===== src/rtl/quad_enc_multi_if.sv =====
// quad_enc_multi_if: encoder pins, per-channel controls and position/speed results
// master: drives raw enc_a/enc_b/enc_z/ext_pls pins and z_en/z_fall/wrap/range/err_clr controls
// slave : the decoder, returning pos/dir/period/period_vld/stall/err
interface quad_enc_multi_if #(
  parameter int CH = 2,
  parameter int CNT_W = 16,
  parameter int PER_W = 32
);
  logic [CH-1:0] enc_a, enc_b, enc_z, z_en, z_fall, wrap;
  logic ext_pls, err_clr;
  logic [CH*CNT_W-1:0] range, pos;
  logic [CH-1:0] dir, period_vld, stall, err;
  logic [CH*PER_W-1:0] period;
  modport master (
    output enc_a, enc_b, enc_z, ext_pls, z_en, z_fall, wrap, range, err_clr,
    input pos, dir, period, period_vld, stall, err
  );
  modport slave (
    input enc_a, enc_b, enc_z, ext_pls, z_en, z_fall, wrap, range, err_clr,
    output pos, dir, period, period_vld, stall, err
  );
endinterface


===== src/rtl/quad_enc_multi.sv =====
// quad_enc_multi: multi-channel x4 quadrature decoder with signed clamp/wrap position, A-period speed, stall and illegal-step flags
// Ports: CLK_60 60 MHz clock; RST asynchronous active-high reset; bus (slave) with raw
//   enc_a/enc_b/enc_z per channel and shared ext_pls (asynchronous), z_en/z_fall/wrap/range
//   per channel, shared err_clr, and pos/dir/period/period_vld/stall/err results.
// Build option: QENC_GLITCH_FILTER_EN accepts each synchronised input only after FILT_LEN equal samples.
module quad_enc_multi #(
  parameter int CH = 2,
  parameter int CNT_W = 16,
  parameter int PER_W = 32,
  parameter int PER_MAX = 2500000,
  parameter int FILT_LEN = 4
) (
  input logic CLK_60,
  input logic RST,
  quad_enc_multi_if.slave bus
);
  localparam int SW = 3 * CH + 1;
  localparam logic [PER_W-1:0] PM = PER_W'(PER_MAX);
  // sampled vector layout: {ext_pls, z[CH], b[CH], a[CH]}
  logic [SW-1:0] s1, s2, cur, prv;
  logic ext_rise;
  if (FILT_LEN < 1 || PER_MAX < 1) begin : g_bad_cfg
    $error("FILT_LEN and PER_MAX must be at least 1");
  end
  always_ff @(posedge CLK_60 or posedge RST)
    if (RST) begin
      s1 <= '0;
      s2 <= '0;
      prv <= '0;
    end else begin
      s1 <= {bus.ext_pls, bus.enc_z, bus.enc_b, bus.enc_a};
      s2 <= s1;
      prv <= cur;
    end
`ifdef QENC_GLITCH_FILTER_EN
  localparam int FW = $clog2(FILT_LEN + 1);
  for (genvar i = 0; i < SW; i++) begin : g_filt
    logic f;
    logic [FW-1:0] n;
    always_ff @(posedge CLK_60 or posedge RST)
      if (RST) begin
        f <= 1'b0;
        n <= '0;
      end else if (s2[i] == f) n <= '0;
      else if (n == FW'(FILT_LEN - 1)) begin
        f <= s2[i];
        n <= '0;
      end else n <= n + FW'(1);
    assign cur[i] = f;
  end
`else
  assign cur = s2;
`endif
  assign ext_rise = cur[3*CH] & ~prv[3*CH];
  for (genvar c = 0; c < CH; c++) begin : g_ch
    logic [1:0] ip, ic, dlt;
    logic up, dn, ill, zero, a_rise, d, e, st, vld;
    logic signed [CNT_W-1:0] r, lo, hi, p, p_nx;
    logic [PER_W-1:0] cnt, per;
    // Gray position 00,10,11,01 -> 0..3; the index difference gives the step direction
    assign ip = {prv[CH+c], prv[CH+c] ^ prv[c]};
    assign ic = {cur[CH+c], cur[CH+c] ^ cur[c]};
    assign dlt = ic - ip;
    assign up = dlt == 2'd1;
    assign dn = dlt == 2'd3;
    assign ill = dlt == 2'd2;
    // z_fall selects the active Z edge: the new level must differ from z_fall
    assign zero = ext_rise | (bus.z_en[c] & (cur[2*CH+c] ^ prv[2*CH+c]) & (cur[2*CH+c] ^ bus.z_fall[c]));
    assign a_rise = cur[c] & ~prv[c];
    assign r = bus.range[c*CNT_W +: CNT_W];
    assign lo = -r;
    assign hi = r - CNT_W'(1);
    always_comb
      if (zero) p_nx = '0;
      else if (r == '0) p_nx = up ? p + CNT_W'(1) : dn ? p - CNT_W'(1) : p;
      else if (p < lo) p_nx = lo;
      else if (p > hi) p_nx = hi;
      else if (up) p_nx = (p == hi) ? (bus.wrap[c] ? lo : hi) : p + CNT_W'(1);
      else if (dn) p_nx = (p == lo) ? (bus.wrap[c] ? hi : lo) : p - CNT_W'(1);
      else p_nx = p;
    always_ff @(posedge CLK_60 or posedge RST)
      if (RST) begin
        p <= '0;
        d <= 1'b0;
        e <= 1'b0;
      end else begin
        p <= p_nx;
        if (up | dn) d <= dn;
        e <= ill | (e & ~bus.err_clr);
      end
    // a rising edge while stalled only restarts timing; that partial interval is discarded
    always_ff @(posedge CLK_60 or posedge RST)
      if (RST) begin
        cnt <= '0;
        per <= '1;
        vld <= 1'b0;
        st <= 1'b1;
      end else begin
        vld <= a_rise & ~st;
        if (a_rise) begin
          cnt <= '0;
          st <= 1'b0;
          if (!st) per <= cnt + PER_W'(1);
        end else if (cnt != PM) begin
          cnt <= cnt + PER_W'(1);
          if (cnt == PM - PER_W'(1)) begin
            st <= 1'b1;
            per <= '1;
          end
        end
      end
    assign bus.pos[c*CNT_W +: CNT_W] = p;
    assign bus.dir[c] = d;
    assign bus.err[c] = e;
    assign bus.period[c*PER_W +: PER_W] = per;
    assign bus.period_vld[c] = vld;
    assign bus.stall[c] = st;
  end
endmodule


===== src/flat_wrapper.sv =====
// flat-port wrapper written by rule: the top's interface ports become plain ports
module quad_enc_multi_flat 
#(
  parameter int CH = 2,
  parameter int CNT_W = 16,
  parameter int PER_W = 32,
  parameter int PER_MAX = 2500000,
  parameter int FILT_LEN = 4
)
  (CLK_60, RST, bus_enc_a, bus_enc_b, bus_enc_z, bus_ext_pls, bus_z_en, bus_z_fall, bus_wrap, bus_range, bus_err_clr, bus_pos, bus_dir, bus_period, bus_period_vld, bus_stall, bus_err);
  quad_enc_multi_if #(.CH(CH), .CNT_W(CNT_W), .PER_W(PER_W)) bus_i ();
  input logic CLK_60;
  input logic RST;
  input wire logic [$bits(bus_i.enc_a)-1:0] bus_enc_a;
  input wire logic [$bits(bus_i.enc_b)-1:0] bus_enc_b;
  input wire logic [$bits(bus_i.enc_z)-1:0] bus_enc_z;
  input wire logic [$bits(bus_i.ext_pls)-1:0] bus_ext_pls;
  input wire logic [$bits(bus_i.z_en)-1:0] bus_z_en;
  input wire logic [$bits(bus_i.z_fall)-1:0] bus_z_fall;
  input wire logic [$bits(bus_i.wrap)-1:0] bus_wrap;
  input wire logic [$bits(bus_i.range)-1:0] bus_range;
  input wire logic [$bits(bus_i.err_clr)-1:0] bus_err_clr;
  output wire logic [$bits(bus_i.pos)-1:0] bus_pos;
  output wire logic [$bits(bus_i.dir)-1:0] bus_dir;
  output wire logic [$bits(bus_i.period)-1:0] bus_period;
  output wire logic [$bits(bus_i.period_vld)-1:0] bus_period_vld;
  output wire logic [$bits(bus_i.stall)-1:0] bus_stall;
  output wire logic [$bits(bus_i.err)-1:0] bus_err;
  assign bus_i.enc_a = bus_enc_a;
  assign bus_i.enc_b = bus_enc_b;
  assign bus_i.enc_z = bus_enc_z;
  assign bus_i.ext_pls = bus_ext_pls;
  assign bus_i.z_en = bus_z_en;
  assign bus_i.z_fall = bus_z_fall;
  assign bus_i.wrap = bus_wrap;
  assign bus_i.range = bus_range;
  assign bus_i.err_clr = bus_err_clr;
  assign bus_pos = bus_i.pos;
  assign bus_dir = bus_i.dir;
  assign bus_period = bus_i.period;
  assign bus_period_vld = bus_i.period_vld;
  assign bus_stall = bus_i.stall;
  assign bus_err = bus_i.err;
  quad_enc_multi #(.CH(CH), .CNT_W(CNT_W), .PER_W(PER_W), .PER_MAX(PER_MAX), .FILT_LEN(FILT_LEN)) u_core (.CLK_60(CLK_60), .RST(RST), .bus(bus_i));
endmodule

===== config.mk =====
export PLATFORM = ihp-sg13g2
export DESIGN_NAME = quad_enc_multi_flat
export DESIGN_NICKNAME = d
export VERILOG_FILES = /design/src/rtl/quad_enc_multi_if.sv /design/src/rtl/quad_enc_multi.sv /design/src/flat_wrapper.sv
export SDC_FILE = /design/constraint.sdc
export NUM_CORES = 1
export LEC_CHECK = 0
export BUFFER_PORTS_ARGS = -buffer_cell sg13g2_buf_2
export CAP_MARGIN = 20
export CORE_MARGIN = 18
export CORE_UTILIZATION = 35
export DETAILED_ROUTE_END_ITERATION = 8
export MAX_ROUTING_LAYER = Metal4
export PLACE_DENSITY = 0.51
export SLEW_MARGIN = 20
export SYNTH_ARGS = -nofsm -noshare
export SYNTH_HDL_FRONTEND = slang
export SYNTH_SLANG_ARGS = --single-unit

===== constraint.sdc =====
create_clock -name CLK_60 -period 10.9 [get_ports CLK_60]
set_input_delay 1.635 -clock CLK_60 [delete_from_list [all_inputs] [get_ports CLK_60]]
set_output_delay 1.635 -clock CLK_60 [all_outputs]
set_load 0.01 [all_outputs]

==> results.toml, run 1 <==
[global_route]
grt_pass1_wl_um = 114000
antenna_found_initial = 0
grt_remaining_overflow = 0
grt_max_degree = 17
grt_util_all_layers_pct = 11.9
first_global_vias = 16600

[placement]
hpwl_um = 57900
gp_congestion = 0.619
numPortBuffers = 151

[clocking]
cts_tree = "built"
postCtsHoldBufs = 0
cts_buffers = 49
htree_levels = 5
cts_root_buf = "buf_16"
post_cts_resized = 0
cts_setup_buffers = 0
cts.sinks = 189
clk_pin_slew_ns = 0.02
clk_latency_ns = 0.31
cts_max_path_buffers = 3

[logic_synthesis]
synth-xor-area-share_pct = 10.3
syn_area_um2 = 30900
synth-seq-cells = 189
yosys-mux-area-fraction_pct = 4.94
yosysTopAreaCellShare_pct = 30.0
synth.net_count = 2402
syn_area_per_cell_um2 = 13.1
yosysTopAreaCell = "dfrbpq_1"
synthSimpleGateAreaFrac_pct = 29.3
ys_types = 36
synth_flop_cell = "dfrbpq_1"
synthTopCellsByArea = "dfrbpq_1 30%, xnor2_1 7.3%, nand3_1 5.3%"
synth_compound_area_share_pct = 13.3
netlist_instances = 2354
synth_comb_area_leader = "simple AND/OR/NAND/NOR gates"
yosysWarnings = 1
yosysSeqAreaShare_pct = 30.0

[floorplan]
start_util_pct = 35.3
ioPinCount = 152
chipWidth_um = 333
dieHeight_um = 333
taps = 0
rows = 78
dieArea_um2 = 111000
fp.coreArea_um2 = 87500

[timing]
period_needed_ns = 5.13
drv_fanout = 1
fin_skew_ns = 0.0105
finalSetupViolations = 0
slew_headroom_pct = 68.7
rsz0062_at_grt = "false"
holdWs_ns = 0.188
fmax_ghz = 0.195
finalCritPeriodShare_pct = 47.1
tightest_slew_ns = 0.786
hold_violations = 0
slew_violations = 0
tns_ns = 0

[detailed_routing]
metal3_length_um = 32700
remaining_drc_errors = 0
wl_metal4_um = 2070
drtIter0Drc = 1093
vias = 16200
metal2_length_um = 38000
drt_wl_total_um = 72800
routedWlPerCell_um = 29.7
viasPerCell = 6.63
ant_nets = 0
dr.pass1.iters = 5

[pwr]
ir_drop_mv = 1.98
p_leak_nw = 3540
p_per_area_nw_per_um2 = 97.2

[setup_path]
end_kind = "flop"
arrival_ns = 5.31
worst_ep_required_time_ns = 11.08
r2r_cells = 15
critical_path_class = "primary input to flop"
start_kind = "primary input"
critPathMaxFanout = 8

[status]
status = "finished, violations left"
failed_checks = "fanout limit"

[hold_path]
min_path_type = "flop to flop"
hold_path_depth = 0

[layout]
diodes = 0
nNetsFinal = 2493
drive_above_1_share_pct = 9.08
area_delta_synth_final_pct = 7.17

[flow_run]
cap_viol_max_count = 0
## through the flow
step	util (%)	worst slack, ns	power (mW)	cells	instance area (um^2)
floorplan	-	5.85	2.02	2354	30900
global placement	35.3	5.74	2.28	2394	30900
detailed placement	35.3	5.54	2.29	2394	30900
CTS	37.8	5.90	3.22	2446	33100
global route	37.8	5.44	3.39	2446	33100
finish	37.8	5.77	3.22	2446	33100
## critical path: stages
cell      delay [ns]
buf_2           0.09
nor4_1          0.65
nand3_1         0.50
buf_1           0.20
nor4_1          0.16
a21o_1          0.12
nor2_1          0.05
nor4_1          0.51
buf_1           0.28
buf_1           0.20
buf_1           0.22
nor3_1          0.09
nor4_1          0.23
nand2_1         0.10
a221oi_1        0.15
mux2_1          0.13
## where the power goes
group          switching (mW)  internal (mW)
combinational           0.665          0.482
sequential             0.0741           1.07
clock                   0.270          0.652
## synthesized netlist by cell type (all sizes together), types with 49 or more instances
| library cell | instances |
|---|---|
| nand2 | 196 |
| nand3 | 180 |
| mux2 | 84 |
| xor2 | 65 |
| and2 | 49 |
| nor4 | 52 |
| nor3 | 65 |
| nor2 | 167 |
| xnor2 | 155 |
| a221oi | 52 |
| a21oi | 110 |
| inv | 149 |
| o21ai | 169 |
| buf | 320 |
| nor2b | 71 |
| dfrbpq | 189 |
## flip-flops by register name (all words and copies together) (netlist names)
signal	cells
u_core.g_ch.cnt	64
u_core.g_ch.st	2
u_core.g_ch.p	32
u_core.g_ch.per	64
u_core.s1	7
u_core.g_ch.d	2
u_core.cur	7
u_core.g_ch.vld	2
u_core.g_ch.e	2
u_core.prv	7
## cell type report
| class | instances | area (um^2) |
|---|---|---|
| Timing Repair Buffer | 360 | 2890 |
| Multi-Input combinational cell | 1696 | 17900 |
| Fill cell | 5760 | 54400 |
| Sequential cell | 189 | 9260 |
| Clock buffer | 49 | 2220 |
| Clock inverter | 3 | 16.3 |
| Inverter | 149 | 811 |
## layer usage
layer	up-vias	part of all wire [%]	track usage, %
Metal1	8221	-	-
Metal5	-	0	-
Metal3	373	45	13.9
Metal4	0	2.8	0.0421
Metal2	7624	52	21.1
## kinds of logic after synthesis
| group | after synthesis |
|---|---|
| flip-flops | 189 |
| AND/OR/NAND/NOR | 991 |
| AO/OA/AOI/OAI | 401 |
| XOR/XNOR | 220 |
| multiplexers | 84 |
| buffers and inverters | 469 |
## path summary, 6_finish.rpt
check,slack (ns),end,start
hold reg to reg,0.19,u_core.cur[4]$_DFF_PP0_,u_core.s1[4]$_DFF_PP0_
setup reg to reg,7.73,u_core.g_ch[1].p[5]$_DFFE_PP0P_,u_core.g_ch[1].p[1]$_DFFE_PP0P_
setup / recovery,5.77,u_core.g_ch[1].p[5]$_DFFE_PP0P_,bus_range[16]
min in group asynchronous,1.74,u_core.g_ch[1].per[16]$_DFFE_PP1P_,RST
hold / removal,0.19,u_core.cur[4]$_DFF_PP0_,u_core.s1[4]$_DFF_PP0_
max in group asynchronous,7.77,u_core.g_ch[0].p[9]$_DFFE_PP0P_,RST
## placed cells by master, fill, tap and decap left out
master | synthesis | final
nand2_2 | 1 | 1
or3_1 | 21 | 21
nor2b_2 | 1 | 1
dfrbpq_1 | 189 | 189
a21oi_2 | 1 | 1
nand2b_1 | 46 | 46
nor2_2 | 2 | 2
nand4_1 | 42 | 42
nor3_2 | 7 | 7
a21o_1 | 36 | 36
mux2_1 | 84 | 84
a22oi_1 | 34 | 34
nor2_1 | 165 | 165
buf_1 | 216 | 209
buf_2 | 59 | 151
and2_1 | 49 | 49
and3_1 | 22 | 22
nand2_1 | 195 | 195
nor2b_1 | 70 | 70
xnor2_1 | 155 | 155
nor3_1 | 58 | 58
buf_16 | 3 | 49
xor2_1 | 65 | 65
a221oi_1 | 52 | 52
o21ai_1 | 169 | 169
nand3_1 | 180 | 180
or4_1 | 15 | 15
nand3b_1 | 16 | 16
and4_1 | 16 | 16
nor4_1 | 42 | 42
nor4_2 | 10 | 10
inv_1 | 149 | 152
a21oi_1 | 109 | 109
or2_1 | 33 | 33
No activity file was read; power rests on OpenSTA's default activity.
==> run 2, diff against run 1 <==
clock period = 5.3 ns   (was 10.9 ns; I/O delays follow)
==> results.toml, run 2 (synthesized netlist as in run 1, its figures left out) <==
[clocking]
cts_tree = "built"
post_cts_resized = 0
cts_max_path_buffers = 3
postCtsHoldBufs = 0
cts_root_buf = "buf_16"
cts_setup_buffers = 0
cts.sinks = 189
cts_buffers = 49
clk_latency_ns = 0.31
htree_levels = 5
clk_pin_slew_ns = 0.02

[global_route]
grt_pass1_wl_um = 112000
grt_max_degree = 17
grt_util_all_layers_pct = 11.7
first_global_vias = 16400
grt_remaining_overflow = 0
antenna_found_initial = 0

[flow_run]
cap_viol_max_count = 0

[hold_path]
min_path_type = "flop to flop"
min_to = "u_core.cur[2]$_DFF_PP0_"
hold_path_depth = 0
hp-start = "u_core.s1[2]$_DFF_PP0_"

[detailed_routing]
ant_nets = 0
metal3_length_um = 32300
vias = 16100
drt_wl_total_um = 72200
remaining_drc_errors = 0
drtIter0Drc = 946
metal2_length_um = 37800
dr.pass1.iters = 5
viasPerCell = 6.57
wl_metal4_um = 2090
routedWlPerCell_um = 29.5

[floorplan]
dieHeight_um = 333
taps = 0
fp.coreArea_um2 = 87500
ioPinCount = 152
start_util_pct = 35.3
dieArea_um2 = 111000
chipWidth_um = 333
rows = 78

[timing]
slew_violations = 0
finalSetupViolations = 0
finalCritPeriodShare_pct = 72.9
fin_skew_ns = 0.0186
slew_headroom_pct = 68.4
fmax_ghz = 0.259
drv_fanout = 1
hold_violations = 0
holdWs_ns = 0.191
tightest_slew_ns = 0.792
period_needed_ns = 3.86
rsz0062_at_grt = "false"
tns_ns = 0

[setup_path]
r2r_slack_ns = 2.35
worst_ep_required_time_ns = 5.45
arrival_ns = 4.01
cp_top_family = "simple AND/OR/NAND/NOR gates"
worstPathCellList = "buf_2 -> nor4_1 -> buf_1 -> nand3_1 -> buf_1 -> nor4_1 -> a21o_1 -> nor2_1 -> nor4_1 -> buf_1 -> mux2_1 -> mux2_1 -> mux2_1 -> mux2_1 -> o21ai_1"
crit_top_cell = "mux2_1"
startpoint = "bus_range[17]"
start_kind = "primary input"
end_kind = "flop"
slowest_stage = "nor4_1"
worstReg2RegEnd = "u_core.g_ch[1].p[2]$_DFFE_PP0P_"
critical_path_class = "primary input to flop"
crit_cells = 15
max_stage_delay_ns = 0.66
r2r_cells = 13
critPathMaxFanout = 8
regToRegStartpoint = "u_core.g_ch[1].p[1]$_DFFE_PP0P_"
cp_num_buf_inv = 4

[placement]
gp_congestion = 0.619
hpwl_um = 58600
numPortBuffers = 151

[status]
failed_checks = "fanout limit"
status = "finished, violations left"

[layout]
diodes = 0
area_delta_synth_final_pct = 7.29
nFillCells = 5691
final_cell_mix = "214 x buf_1, 195 x nand2_1, 189 x dfrbpq_1"
drive_above_1_share_pct = 9.06
nNetsFinal = 2498
utilization_pct = 37.9
final_common_cell = "buf_1"
top_regs = "u_core.g_ch.cnt (64), u_core.g_ch.per (64), u_core.g_ch.p (32)"

[pwr]
p_leak_nw = 3540
ir_drop_mv = 3.67
p_per_area_nw_per_um2 = 199
## run 2: changes by cell type in the layout (fill, tap and decap cells not counted), sizes merged
cell / change
buf: +5
## run 2: worst max path at each step
stage | to | slack (ns)
2_1_floorplan | u_core.cur[0]$_DFF_PP0_ | 1.09
3_3_place_gp | u_core.g_ch[1].p[5]$_DFFE_PP0P_ | 1.27
3_5_place_dp | u_core.g_ch[1].p[2]$_DFFE_PP0P_ | 1.19
4_1_cts | u_core.g_ch[1].p[2]$_DFFE_PP0P_ | 1.51
5_1_grt | u_core.g_ch[1].p[5]$_DFFE_PP0P_ | 1.09
6_report | u_core.g_ch[1].p[2]$_DFFE_PP0P_ | 1.44
## run 2: per-layer routing
layer / up-vias / part of all wire [%] / GRT usage, %
Metal1: 8223 / - / -
Metal2: 7482 / 52 / 20.8
Metal3: 390 / 45 / 13.6
Metal4: 0 / 2.9 / 0.0688
Metal5: - / 0 / -
## run 2: area by class of cell
cell class | count | area [um^2] | share of cell area, %
clock buffers | 49 | 2220 | 6.71
clock inverters | 3 | 16.3 | 0.0493
multi-input cells | 1696 | 17900 | 54.0
flip-flops and latches | 189 | 9260 | 27.9
inverters | 149 | 811 | 2.45
repair buffers | 365 | 2920 | 8.82
## run 2: report_power, final
part / switching, mW / total (mW) / internal (mW)
clock network: 0.538 / 1.88 / 1.34
logic: 1.36 / 2.36 / 0.995
registers: 0.158 / 2.35 / 2.20
total: 2.06 / 6.60 / 4.53
## run 2: per-stage QoR
step | cells | worst slack (ns) | area (um^2) | power [mW]
4_1_cts | 2451 | 1.51 | 33100 | 6.62
3_5_place_dp | 2399 | 1.19 | 30900 | 4.71
2_1_floorplan | 2354 | 1.09 | 30900 | 4.16
5_1_grt | 2451 | 1.09 | 33100 | 6.97
6_report | 2451 | 1.44 | 33100 | 6.60
3_3_place_gp | 2399 | 1.27 | 30900 | 4.69
## run 2: worst reg2reg max path, stage by stage, from the launching register on
cell      delay [ns]
dfrbpq_1        0.28
buf_1           0.21
xor2_1          0.14
a22oi_1         0.09
mux2_1          0.16
nor3_1          0.18
nand3_1         0.15
nor4_1          0.63
buf_1           0.33
mux2_1          0.21
mux2_1          0.12
mux2_1          0.12
mux2_1          0.11
o21ai_1         0.09
